### src/rtl/ex_stage_alu.sv
// Execute stage: operand forwarding, ALU and the EX/MEM pipeline register.
// Undefined ALU codes on valid slots suppress all architectural side effects.
module ex_stage_alu #(
  parameter int WIDTH  = 32,
  parameter int REG_AW = 5
) (
  input  logic              clk,
  input  logic              reset,
  input  logic              in_valid,
  input  logic [3:0]        alu_ctl,
  input  logic              alu_src,
  input  logic [WIDTH-1:0]  rs_data,
  input  logic [WIDTH-1:0]  rt_data,
  input  logic [WIDTH-1:0]  imm,
  input  logic [1:0]        fwd_a,
  input  logic [1:0]        fwd_b,
  input  logic [WIDTH-1:0]  exmem_data,
  input  logic [WIDTH-1:0]  memwb_data,
  input  logic [REG_AW-1:0] rd_in,
  input  logic              reg_write_in,
  input  logic              mem_read_in,
  input  logic              mem_write_in,
  input  logic              stall,
  input  logic              flush,
  output logic              out_valid,
  output logic [WIDTH-1:0]  alu_result,
  output logic              zero,
  output logic [WIDTH-1:0]  store_data,
  output logic [REG_AW-1:0] rd_out,
  output logic              reg_write,
  output logic              mem_read,
  output logic              mem_write,
  output logic              illegal_op
);

  // Returns {undefined, result}; undefined codes yield a zero result.
  function automatic logic [WIDTH:0] alu_op(input logic [3:0] ctl,
                                            input logic [WIDTH-1:0] a,
                                            input logic [WIDTH-1:0] b);
    logic [WIDTH:0] r;
    case (ctl)
      4'b0000: r = {1'b0, a & b};
      4'b0001: r = {1'b0, a | b};
      4'b0010: r = {1'b0, a + b};
      4'b0110: r = {1'b0, a - b};
      4'b0111: r = {1'b0, {(WIDTH-1){1'b0}}, ($signed(a) < $signed(b))};
      4'b1100: r = {1'b0, ~(a | b)};
      default: r = {1'b1, {WIDTH{1'b0}}};
    endcase
    return r;
  endfunction

  logic [WIDTH-1:0]  op_a_s, op_bf_s, op_b_s, result_s;
  logic              undef_s;

  logic              out_valid_r, zero_r, reg_write_r, mem_read_r, mem_write_r, illegal_op_r;
  logic [WIDTH-1:0]  alu_result_r, store_data_r;
  logic [REG_AW-1:0] rd_out_r;

  // Forwarding muxes, immediate select and ALU evaluation.
  always_comb begin
    op_a_s  = rs_data;
    op_bf_s = rt_data;
    case (fwd_a)
      2'b01:   op_a_s = memwb_data;
      2'b10:   op_a_s = exmem_data;
      default: op_a_s = rs_data;
    endcase
    case (fwd_b)
      2'b01:   op_bf_s = memwb_data;
      2'b10:   op_bf_s = exmem_data;
      default: op_bf_s = rt_data;
    endcase
    if (alu_src) begin
      op_b_s = imm;
    end else begin
      op_b_s = op_bf_s;
    end
    {undef_s, result_s} = alu_op(alu_ctl, op_a_s, op_b_s);
  end

  // EX/MEM register: reset, then flush, then stall hold, then load.
  always_ff @(posedge clk) begin
    if (reset || flush) begin
      out_valid_r  <= 1'b0;
      alu_result_r <= {WIDTH{1'b0}};
      zero_r       <= 1'b0;
      store_data_r <= {WIDTH{1'b0}};
      rd_out_r     <= {REG_AW{1'b0}};
      reg_write_r  <= 1'b0;
      mem_read_r   <= 1'b0;
      mem_write_r  <= 1'b0;
      illegal_op_r <= 1'b0;
    end else if (!stall) begin
      out_valid_r  <= in_valid;
      alu_result_r <= result_s;
      zero_r       <= (result_s == {WIDTH{1'b0}});
      store_data_r <= op_bf_s;
      rd_out_r     <= rd_in;
      // Side-effect bits only pass for real, decodable instructions.
      reg_write_r  <= in_valid & ~undef_s & reg_write_in;
      mem_read_r   <= in_valid & ~undef_s & mem_read_in;
      mem_write_r  <= in_valid & ~undef_s & mem_write_in;
      illegal_op_r <= in_valid & undef_s;
    end
  end

  assign out_valid  = out_valid_r;
  assign alu_result = alu_result_r;
  assign zero       = zero_r;
  assign store_data = store_data_r;
  assign rd_out     = rd_out_r;
  assign reg_write  = reg_write_r;
  assign mem_read   = mem_read_r;
  assign mem_write  = mem_write_r;
  assign illegal_op = illegal_op_r;

endmodule

### config.mk
export PLATFORM = ihp-sg13g2
export DESIGN_NAME = ex_stage_alu
export DESIGN_NICKNAME = d
export VERILOG_FILES = /design/src/rtl/ex_stage_alu.sv
export SDC_FILE = /design/constraint.sdc
export NUM_CORES = 1
export LEC_CHECK = 0
export BUFFER_PORTS_ARGS = -buffer_cell sg13g2_buf_4
export CORE_ASPECT_RATIO = 1.25
export CORE_MARGIN = 20
export CORE_UTILIZATION = 45
export DETAILED_ROUTE_END_ITERATION = 10
export PLACE_DENSITY = 0.73
export SYNTH_ARGS = -nofsm -noshare
export SYNTH_HDL_FRONTEND = slang
export SYNTH_SLANG_ARGS = --single-unit
### constraint.sdc
create_clock -name clk -period 3.7 [get_ports clk]
set_input_delay 0.37 -clock clk [delete_from_list [all_inputs] [get_ports clk]]
set_output_delay 0.37 -clock clk [all_outputs]
set_load 0.01 [all_outputs]
==> results of run 1 <==
## metal layers
metal | vias up | global-route usage [%] | wire [µm]
Metal5 | - | 0 | 30
Metal3 | 536 | 16.24 | 22190
Metal2 | 5597 | 29.49 | 28040
Metal1 | 6231 | - | -
Metal4 | 3 | 1.373 | 4582
## area by class of cell
| cell class | count | share of cell area, % |
|---|---|---|
| inverter | 38 | 0.8767 |
| clock inverter | 5 | 0.1134 |
| sequential | 75 | 15.30 |
| clock buffer | 17 | 3.121 |
| tie | 75 | 2.267 |
| timing repair buffer | 426 | 21.26 |
| multi-input combinational | 1314 | 57.06 |
## where the power goes
group	internal (W)	switching, W	total (W)
clock network	0.000650	0.000287	0.000939
registers	0.00113	0.0000101	0.00114
logic	0.000540	0.000667	0.00121
total	0.00232	0.000964	0.00329
## worst max-delay path, delay by kind of cell
family / cells / cell delay (ns)
muxes: 1 / 0.20
AOI/OAI and AO/OA: 4 / 0.80
xor gates and xnor gates: 1 / 0.12
buffers and inverters: 4 / 0.49
and+or+nand+nor: 10 / 1.55
## worst min path at each step
stage	endpoint	slack, ns
4_1_cts	reg_write	0.23
5_1_grt	reg_write	0.21
3_3_place_gp	rd_out[3]	0.29
6_report	rd_out[3]	0.25
2_1_floorplan	store_data[21]	0.30
3_5_place_dp	rd_out[3]	0.29
## cells by family after synthesis
kind of cell | Yosys count
AO/OA/AOI/OAI | 406
AND/OR/NAND/NOR | 727
flip-flops | 75
XOR/XNOR | 41
other | 1
buffers and inverters | 238
multiplexers | 140
## state kept, by name, indices dropped and copies added, names as in the netlist
name / cells
rd_out: 5
out_valid: 1
reg_write: 1
illegal_op: 1
alu_result: 32
mem_write: 1
store_data: 32
zero: 1
mem_read: 1
## cell usage after synthesis, types with 38 or more instances
| library cell | instances |
|---|---|
| sg13g2_nor3_1 | 41 |
| sg13g2_mux2_1 | 137 |
| sg13g2_a21oi_1 | 165 |
| sg13g2_nor2_1 | 179 |
| sg13g2_dfrbpq_1 | 75 |
| sg13g2_a221oi_1 | 38 |
| sg13g2_nand2_1 | 140 |
| sg13g2_buf_1 | 108 |
| sg13g2_o21ai_1 | 129 |
| sg13g2_and2_1 | 51 |
| sg13g2_buf_2 | 40 |
| sg13g2_nand2b_1 | 93 |
| sg13g2_nand3_1 | 46 |
## stage by stage
stage	hold slack (ns)	instance area (µm²)	instances	setup slack (ns)
3_5_place_dp	0.2940	23230	1928	0.1038
2_1_floorplan	0.2985	20400	1702	0.5798
6_report	0.2523	24010	1950	0.3551
5_1_grt	0.2150	24010	1950	0.1480
3_3_place_gp	0.2917	23230	1928	0.1812
4_1_cts	0.2319	24010	1950	0.4100
==> key figures, run 1 <==
Floorplan
  • Die Height: 274.9 µm
  • Die X: 227.9 µm
  • Full die area: about 63000 µm²
  • Io pins: roughly 260
  • Initial Util: 45.89%
  • Core outline area: 43280 µm²
  • Number of rows created at floorplan: 61
  • TAP cells: 0

STA
  • Setup Skew: 0 ns
  • Relative slew slack: 81.39%
  • Unrepaired setup endpoints after global routing: false
  • Max-fanout violation count: 1
  • Period utilisation layout: between 90% and 100%
  • Total negative slack for setup checks: 0 ns
  • Worst Tran Pin Value: 0.4665 ns
  • Max Clock Freq: 0.2990 GHz
  • Setup-failing EPs final: 0
  • Total count of max-transition violations in the final report: 0
  • Final min period: 3.345 ns
  • Final count of hold timing violations: 0

Setup path
  • CP max stage delay: approximately 0.31 ns
  • Peak fanout along the critical path: 8
  • Worst r2r src: alu_result[24]
  • Worst path most repeated cell: sg13g2_nand4_1
  • Worst path required time: 3.88 ns
  • Worst EP arrival: 3.53 ns
  • Depth of the worst register-to-register path: 3
  • Worst setup slack for register-to-register paths: 3.11 ns
  • Critical path cell sequence: buf_4, buf_8, buf_1, mux2_1, o21ai_1, nor2_1, or3_1, a221oi_1, o21ai_1, buf_2, nand4_1, nand4_1, xor2_1, a221oi_1, nand4_1, nor4_1, nand4_1, or4_1, nor4_2, nand2b_1
  • Startpoint Class: input pin
  • Critical setup path kind: in2reg
  • Critical path launch point: fwd_a[1]
  • Crit path to: zero
  • Slowest stage cell, crit path: sg13g2_a221oi_1
  • Worst R2R End: alu_result[24]
  • CP Capture Type: flip-flop

Logic synthesis
  • Cell variety after synth: 40
  • Area share of the largest cell type after synthesis: 18.50%
  • Most used flip-flop cell after synthesis: sg13g2_dfrbpq_1
  • Post-synthesis xor/xnor area fraction: 2.997%
  • Dominant combinational cell family by area after synthesis: simple AND/OR/NAND/NOR gates
  • Synth Instances: around 1.6k
  • Seq cells post-synth: 75
  • Compound-gate portion of the synthesized area: 20.74%
  • Warnings, synthesis: 1
  • Post-Syn Area: between 15000 and 20000 µm²
  • Seq/Total Area, Yosys: 18.50%
  • Synth area leaders: sg13g2_dfrbpq_1 (19%), sg13g2_mux2_1 (13%), sg13g2_a21oi_1 (7.5%)
  • Synth Area per Inst: 12.20 µm²
  • Area share of and/or/nand/nor cells after synthesis: 32.43%
  • Biggest area consumer among synthesized cells: sg13g2_dfrbpq_1
  • Multiplexer fraction of the synthesized cell area: about 13%

Cells and area
  • Area growth from synthesis to layout: 20.90%
  • Most frequent cells in the layout: sg13g2_buf_4 (257), sg13g2_nor2_1 (179), sg13g2_a21oi_1 (165)
  • Area taken by multi-input logic gates: 13700 µm²
  • Total number of nets in the final design: 2129
  • Ratio of cells with drive above 1 in the final layout: 17.03%
  • Area taken by flip-flops and latches: roughly 3700 µm²
  • Number of antenna repair diodes: 0
  • Filler Cell Count: around 2.6k
  • Most frequent standard cell in the layout excluding fill and tap cells: sg13g2_buf_4
  • Fraction of the core area covered by cells at the end of the flow: 55.48%

Global route
  • First-pass GRT wire length: 83.02 mm
  • All-Layer GR Usage: 11.40%
  • Largest net degree at the start of global routing: 17
  • Vias in the first global route: 12.08k
  • Total gr overflow: 0
  • Antenna violations before repair: 0

Power
  • Total chip power: between 0.003 and 0.004 W
  • Leakage power total: 1344 nW
  • VDD IR-drop max: 8886 µV
  • Power density normalized to cell area: 136.9 nW/µm²

Clocking
  • Max Root-Sink Buffers: 2
  • Insertion delay of the later-clocked pin in the worst-skew pair: 0.30 ns
  • CTS tree: done
  • Master cell of the clock root buffer: sg13g2_buf_8
  • Post_cts resized: 0
  • Number of setup buffers added after CTS: 0
  • Clk slew on worst S/H paths: 0.03 ns
  • Total clock buffers created by CTS: 17
  • Total number of clock tree sinks: 75
  • Total of hold buffers inserted after clock tree synthesis: 0
  • Htree depth: 4

Min path
  • Hold depth: 3
  • HP Start: rd_in[3]
  • Hold WC Path Type: in2reg

Placed design
  • Routability Congestion: a little over 0.6
  • DPL Wire Length: 47.57 mm
  • PortBufs: 256

Routing
  • Final wirelength: around 55 mm
  • Wire per inst: 28.13 µm
  • Via count normalized by instance count: ~6.3
  • Starting DRT DRC Count: between 800 and 900
  • ANT nets after route: 0
  • Count of unresolved DRC violations after routing: 0
  • Count of vias placed by the detailed router: 12.37k
  • DR pass1 iterations: 4

Run status
  • Failing checks: max-fanout violations
  • Status: finished, violations left

Flow run
  • Number of max-capacitance violations reported: 0
(Power assumes the default switching activity.)
==> inputs of run 2 (changes only) <==
Settings changed: CORE_ASPECT_RATIO 1.25 to 0.75, SKIP_LAST_GASP set to 1.
==> run 2 against run 1 <==
The run still ends with max-fanout violations unresolved. Sequential power about the same. Maximum frequency down 1.8%. Via count down 0.60%. Cell count up 0.41%. Register-to-register slack better by 0.05 ns. First-iteration DRC count down 7.0%. Sequential cell count unchanged. Clock skew unchanged. Cell area up 0.20%. Critical endpoint unchanged. Largest cell class unchanged. Highest routed layer unchanged.
==> key figures, run 2 (same netlist as run 1, synthesis figures left out) <==
Clocking
  • Insertion delay of the later-clocked pin in the worst-skew pair: 0.30 ns (about the same)
  • Master cell of the clock root buffer: sg13g2_buf_8
  • Htree depth: 4 (unchanged)
  • Total of hold buffers inserted after clock tree synthesis: 0 (unchanged)
  • Total number of clock tree sinks: 75 (unchanged)
  • Clk slew on worst S/H paths: 0.03 ns (about the same)
  • CTS tree: done
  • Total clock buffers created by CTS: 17 (unchanged)
  • Max Root-Sink Buffers: 2 (unchanged)

Min path
  • Hold WC Path Type: in2reg
  • Hold depth: 3 (unchanged)
  • HP Start: rd_in[3]

Setup path
  • Crit path to: zero
  • Depth of the worst register-to-register path: 3 (unchanged)
  • Worst EP arrival: 3.59 ns (+0.06 ns)
  • Critical path launch point: fwd_b[1]
  • Worst setup slack for register-to-register paths: 3.16 ns (+0.05 ns)
  • Critical setup path kind: in2reg
  • CP Capture Type: flip-flop
  • Worst R2R End: alu_result[26]
  • Worst r2r src: alu_result[26]
  • Startpoint Class: input pin
  • Worst path required time: 3.88 ns (about the same)
  • Peak fanout along the critical path: 8 (unchanged)

Cells and area
  • Fraction of the core area covered by cells at the end of the flow: 55.86% (+0.38 points)
  • Most frequent standard cell in the layout excluding fill and tap cells: sg13g2_buf_4
  • Area taken by flip-flops and latches: 3674 µm² (unchanged)
  • Number of antenna repair diodes: 0 (unchanged)
  • Area taken by multi-input logic gates: 13700 µm² (about the same)
  • Total number of nets in the final design: 2137 (+0.38%)
  • Filler Cell Count: 2476 (-4.5%)
  • Ratio of cells with drive above 1 in the final layout: 17.36% (+0.34 points)
  • Most frequent cells in the layout: sg13g2_buf_4 (260), sg13g2_nor2_1 (179), sg13g2_a21oi_1 (164)
  • Area growth from synthesis to layout: 21.14%

STA
  • Final min period: 3.407 ns (+0.06255 ns)
  • Max Clock Freq: 0.2935 GHz (-1.8%)
  • Total negative slack for setup checks: 0 ns (unchanged)
  • Worst Tran Pin Value: 0.7686 ns (+0.3020 ns)
  • Period utilisation layout: 92.09% (+1.7 points)
  • Setup-failing EPs final: 0 (unchanged)
  • Max-fanout violation count: 1 (unchanged)
  • Unrepaired setup endpoints after global routing: false
  • Setup Skew: 0 ns (unchanged)
  • Relative slew slack: 69.35% (-12 points)
  • Final WS setup: 0.2925 ns (-0.06255 ns)
  • Total count of max-transition violations in the final report: 0 (unchanged)
  • Final count of hold timing violations: 0 (unchanged)

Floorplan
  • Io pins: 257 (unchanged)
  • Initial Util: 46.11% (+0.22 points)
  • Die X: 282.6 µm (+24%)
  • Die Height: 221.9 µm (-19%)
  • Core outline area: 43060 µm² (-0.49%)
  • Full die area: 62710 µm² (+0.11%)
  • Number of rows created at floorplan: 47 (-23%)
  • TAP cells: 0 (unchanged)

Routing
  • Count of vias placed by the detailed router: 12.29k (-0.60%)
  • Final wirelength: 56.82 mm (+3.6%)
  • Count of unresolved DRC violations after routing: 0 (unchanged)
  • Via count normalized by instance count: 6.278 (-1.0%)
  • ANT nets after route: 0 (unchanged)
  • Wire per inst: 29.02 µm (+3.2%)
  • Starting DRT DRC Count: 828 (-7.0%)
  • DR pass1 iterations: 5 (+1)

Flow run
  • Number of max-capacitance violations reported: 0 (unchanged)

Global route
  • Largest net degree at the start of global routing: 17 (unchanged)
  • All-Layer GR Usage: 11.73% (+0.32 points)
  • Total gr overflow: 0 (unchanged)
  • Vias in the first global route: 12.35k (+2.3%)
  • First-pass GRT wire length: 85.86 mm (+3.4%)
  • Antenna violations before repair: 0 (unchanged)

Power
  • Power density normalized to cell area: 138.8 nW/µm² (+1.3%)
  • Leakage power total: 1345 nW (+0.12%)
  • VDD IR-drop max: 4273 µV (-52%)

Placed design
  • Routability Congestion: 0.5962 (-2.5%)
  • DPL Wire Length: 48.45 mm (+1.9%)
  • Post-placement setup slack: 0.03626 ns (-0.06759 ns)
  • PortBufs: 256 (unchanged)

Run status
  • Status: finished, violations left
  • Failing checks: max-fanout violations
[run 2: cell types whose count changed in the layout (fill, tap and decap cells not counted)]
cell	change
sg13g2_a21oi_1	-1
sg13g2_buf_2	+7
sg13g2_a21oi_2	+1
sg13g2_buf_8	-3
sg13g2_buf_1	+1
sg13g2_buf_4	+3
[run 2: area by class of cell]
class,instances,area share [%]
Multi-Input combinational cell,1314,56.97
Timing Repair Buffer,434,21.40
Tie cell,75,2.263
Clock buffer,17,3.115
Sequential cell,75,15.27
Inverter,38,0.8749
Clock inverter,5,0.1131
[run 2: how the worst min path moves through the flow]
stage | to
final | rd_out[3]
after global routing | rd_out[3]
after CTS | rd_out[3]
after detailed placement | store_data[21]
after global placement | store_data[21]
after floorplan | store_data[21]
[run 2: timing repair]
action                                 CTS  global route
setup endpoints to repair                0             1
resized for setup                        0             1
setup buffers                            0             3
endpoints found under the hold margin    0             0
[run 2: per-stage QoR]
| step | hold slack [ns] | std cells | total power [W] | area, µm² |
|---|---|---|---|---|
| 6_report | 0.2392 | 1958 | 0.003338 | 24060 |
| 5_1_grt | 0.2164 | 1958 | 0.003484 | 24060 |
| 4_1_cts | 0.2049 | 1955 | 0.003319 | 24030 |
| 3_5_place_dp | 0.2933 | 1933 | 0.002337 | 23250 |
| 3_3_place_gp | 0.2896 | 1933 | 0.002310 | 23250 |
| 2_1_floorplan | 0.2985 | 1702 | 0.002056 | 20400 |
[run 2: critical path: stages]
cell	delay, ns
sg13g2_buf_4	0.11
sg13g2_buf_8	0.10
sg13g2_buf_2	0.14
sg13g2_buf_2	0.16
sg13g2_mux2_1	0.18
sg13g2_mux2_1	0.13
sg13g2_a21oi_1	0.19
sg13g2_a221oi_1	0.13
sg13g2_nand4_1	0.08
sg13g2_nand4_1	0.28
sg13g2_o21ai_1	0.20
sg13g2_a21oi_1	0.10
sg13g2_o21ai_1	0.10
sg13g2_a22oi_1	0.12
sg13g2_xor2_1	0.13
sg13g2_a221oi_1	0.16
sg13g2_nand4_1	0.20
sg13g2_or4_1	0.24
sg13g2_or4_1	0.19
sg13g2_nor4_2	0.14
sg13g2_nand2b_1	0.11
[run 2: where the power goes]
group          internal, W  switching (W)
Combinational     0.000543       0.000679
Sequential         0.00113     0.00000970
Clock             0.000652       0.000322
[run 2: routing by layer]
layer	routed length, µm	track usage [%]	up-vias	share of wire [%]
Metal1	-	-	6244	-
Metal2	26240	26.18	5592	46
Metal3	28010	20.99	441	49
Metal4	2442	0.2879	16	4.3
Metal5	126	0	-	0.22
==> inputs of run 3 (changes only) <==
Settings changed: MAX_ROUTING_LAYER set to Metal4.
==> run 3 against run 2 <==
The flow still finishes with violations (max-fanout violations). Register-to-register slack barely moved. Count of clock-buffer cells in the layout did not move. Highest routed layer is now Metal4. Combinational power barely moved. Die area did not move. Clock power barely moved. Via count fell by 0.45%. Sequential share of layout area did not move. Utilization did not move. Global-route usage rose by 4.6 points. Sequential power barely moved. Sequential cell count did not move.
==> key figures, run 3 (same netlist as run 1, synthesis figures left out) <==
Power
  • Leakage power total: 1345 nW (unchanged)
  • Total chip power: 0.003339 W (about the same)
  • VDD IR-drop max: 4287 µV (+0.32%)
  • Power density normalized to cell area: 138.8 nW/µm² (about the same)

Routing
  • Final wirelength: 56.94 mm (+0.21%)
  • Wire per inst: 29.08 µm (+0.21%)
  • Starting DRT DRC Count: 821 (-0.85%)
  • Via count normalized by instance count: 6.250 (-0.45%)
  • DR pass1 iterations: 5 (unchanged)
  • Count of unresolved DRC violations after routing: 0 (unchanged)
  • Count of vias placed by the detailed router: 12.24k (-0.45%)
  • ANT nets after route: 0 (unchanged)

STA
  • Relative slew slack: 68.96% (-0.39 points)
  • Max-fanout violation count: 1 (unchanged)
  • Period utilisation layout: 92.62% (+0.52 points)
  • Setup-failing EPs final: 0 (unchanged)
  • Final min period: 3.427 ns (+0.01939 ns)
  • Total count of max-transition violations in the final report: 0 (unchanged)
  • Setup Skew: 0 ns (unchanged)
  • Worst Tran Pin Value: 0.7783 ns (+0.009749 ns)
  • Total negative slack for setup checks: 0 ns (unchanged)
  • Unrepaired setup endpoints after global routing: false
  • Final count of hold timing violations: 0 (unchanged)
  • Max Clock Freq: 0.2918 GHz (-0.57%)

Setup path
  • Worst EP arrival: 3.60 ns (about the same)
  • Peak fanout along the critical path: 8 (unchanged)
  • Critical path cell sequence: buf_4, buf_1, buf_1, buf_1, buf_1, nor2_1, a21oi_1, nand2b_1, buf_1, nand2_1, nand2_2, o21ai_1, a21oi_1, o21ai_1, a22oi_1, xor2_1, a221oi_1, nand4_1, or4_1, or4_1, nor4_2, nand2b_1
  • CP max stage delay: 0.25 ns (-0.03 ns)
  • Slowest stage cell, crit path: sg13g2_or4_1
  • CP Capture Type: flip-flop
  • Worst path most repeated cell: sg13g2_buf_1
  • Critical setup path kind: in2reg
  • Top Family by Delay on Critical Path: simple AND/OR/NAND/NOR gates
  • Startpoint Class: input pin
  • Worst path required time: 3.88 ns (about the same)
  • Total buffers and inverters traversed by the critical path: 6 (+2)

Placed design
  • DPL Wire Length: 48.45 mm (unchanged)
  • Routability Congestion: 0.7479 (+25%)
  • Post-detailed-placement cell area: 23250 µm² (unchanged)
  • PortBufs: 256 (unchanged)
  • Instance count after placement with tap cells included: 1933 (unchanged)

Global route
  • Vias in the first global route: 12.44k (+0.70%)
  • Largest net degree at the start of global routing: 17 (unchanged)
  • Metal3 track utilization from global routing: 20.95% (-0.043 points)
  • Antenna violations before repair: 0 (unchanged)
  • Metal2 Use GR: 26.28% (+0.091 points)
  • Total gr overflow: 0 (unchanged)
  • All-Layer GR Usage: 16.32% (+4.6 points)
  • First-pass GRT wire length: 86.08 mm (+0.26%)
  • Global routing's busiest layer: Metal2
  • Global routing usage on Metal4: 0.2879% (unchanged)

Cells and area
  • Cell area after layout: 24060 µm² (unchanged)
  • Filler Cell Count: 2476 (unchanged)
  • Number of non-filler instances in the completed layout: 1958 (unchanged)
  • Most frequent standard cell in the layout excluding fill and tap cells: sg13g2_buf_4
  • Ratio of cells with drive above 1 in the final layout: 17.36% (unchanged)
  • Area growth from synthesis to layout: 21.14% (unchanged)
  • Most frequent cells in the layout: sg13g2_buf_4 (260), sg13g2_nor2_1 (179), sg13g2_a21oi_1 (164)
  • Number of antenna repair diodes: 0 (unchanged)
  • Fraction of the core area covered by cells at the end of the flow: 55.86% (unchanged)
  • Total number of nets in the final design: 2137 (unchanged)

Clocking
  • Master cell of the clock root buffer: sg13g2_buf_8
  • Clk slew on worst S/H paths: 0.03 ns (about the same)
  • Htree depth: 4 (unchanged)
  • Insertion delay of the later-clocked pin in the worst-skew pair: 0.30 ns (about the same)
  • Max Root-Sink Buffers: 2 (unchanged)
  • CTS tree: done
  • Total number of clock tree sinks: 75 (unchanged)
  • Total clock buffers created by CTS: 17 (unchanged)

Floorplan
  • Initial Util: 46.11% (unchanged)
  • Core outline area: 43060 µm² (unchanged)
  • Number of rows created at floorplan: 47 (unchanged)
  • TAP cells: 0 (unchanged)
  • Io pins: 257 (unchanged)
  • Full die area: 62710 µm² (unchanged)
  • Die Height: 221.9 µm (unchanged)
  • Die X: 282.6 µm (unchanged)

Run status
  • Failing checks: max-fanout violations
  • Status: finished, violations left

Min path
  • Hold WC Path Type: in2reg

Flow run
  • Number of max-capacitance violations reported: 0 (unchanged)
[run 3: power breakdown]
part	switching, W	internal (W)	total [W]
registers	0.00000968	0.00113	0.00114
clock network	0.000322	0.000651	0.000974
logic	0.000681	0.000543	0.00122
total	0.00101	0.00232	0.00334
[run 3: per-stage QoR]
step / hold WS (ns) / worst slack, ns
finish: 0.2408 / 0.2731
global route: 0.2163 / 0.004025
CTS: 0.2049 / 0.3228
detailed placement: 0.2933 / 0.03626
global placement: 0.2896 / 0.1526
floorplan: 0.2985 / 0.5798
[run 3: metal layers]
metal	wire, µm	share of wire, %
Metal2	26710	47
Metal5	0	0
Metal4	2105	3.7
Metal3	28120	49
[run 3: layout make-up]
cell class                 count  area [µm²]  share of cell area, %
inverter                      38       210.5                 0.8749
timing repair buffer         434        5147                  21.40
multi-input combinational   1314       13700                  56.97
tie                           75       544.3                  2.263
clock inverter                 5       27.22                 0.1131
sequential                    75        3674                  15.27
clock buffer                  17       749.3                  3.115
[run 3: final timing paths]
check / cells past startpoint / to / from / slack [ns]
worst max-delay path: 22 / zero / fwd_a[0] / 0.27
worst min-delay path: 3 / rd_out[3] / rd_in[3] / 0.24
worst max register to register: 3 / alu_result[26] / alu_result[26] / 3.16
worst min register to register: 2 / store_data[21] / store_data[21] / 0.30
[run 3: worst register-to-register path, stage delays in order (launching register included)]
cell and delay, ns:
sg13g2_dfrbpq_1 0.19, sg13g2_and2_1 0.09, sg13g2_a21oi_1 0.10, sg13g2_nor2_1 0.05
[run 3: what timing repair did]
item,in CTS,in global routing
resized for setup,0,1
hold buffers,0,0
setup buffers,0,3
setup endpoints to repair,0,1
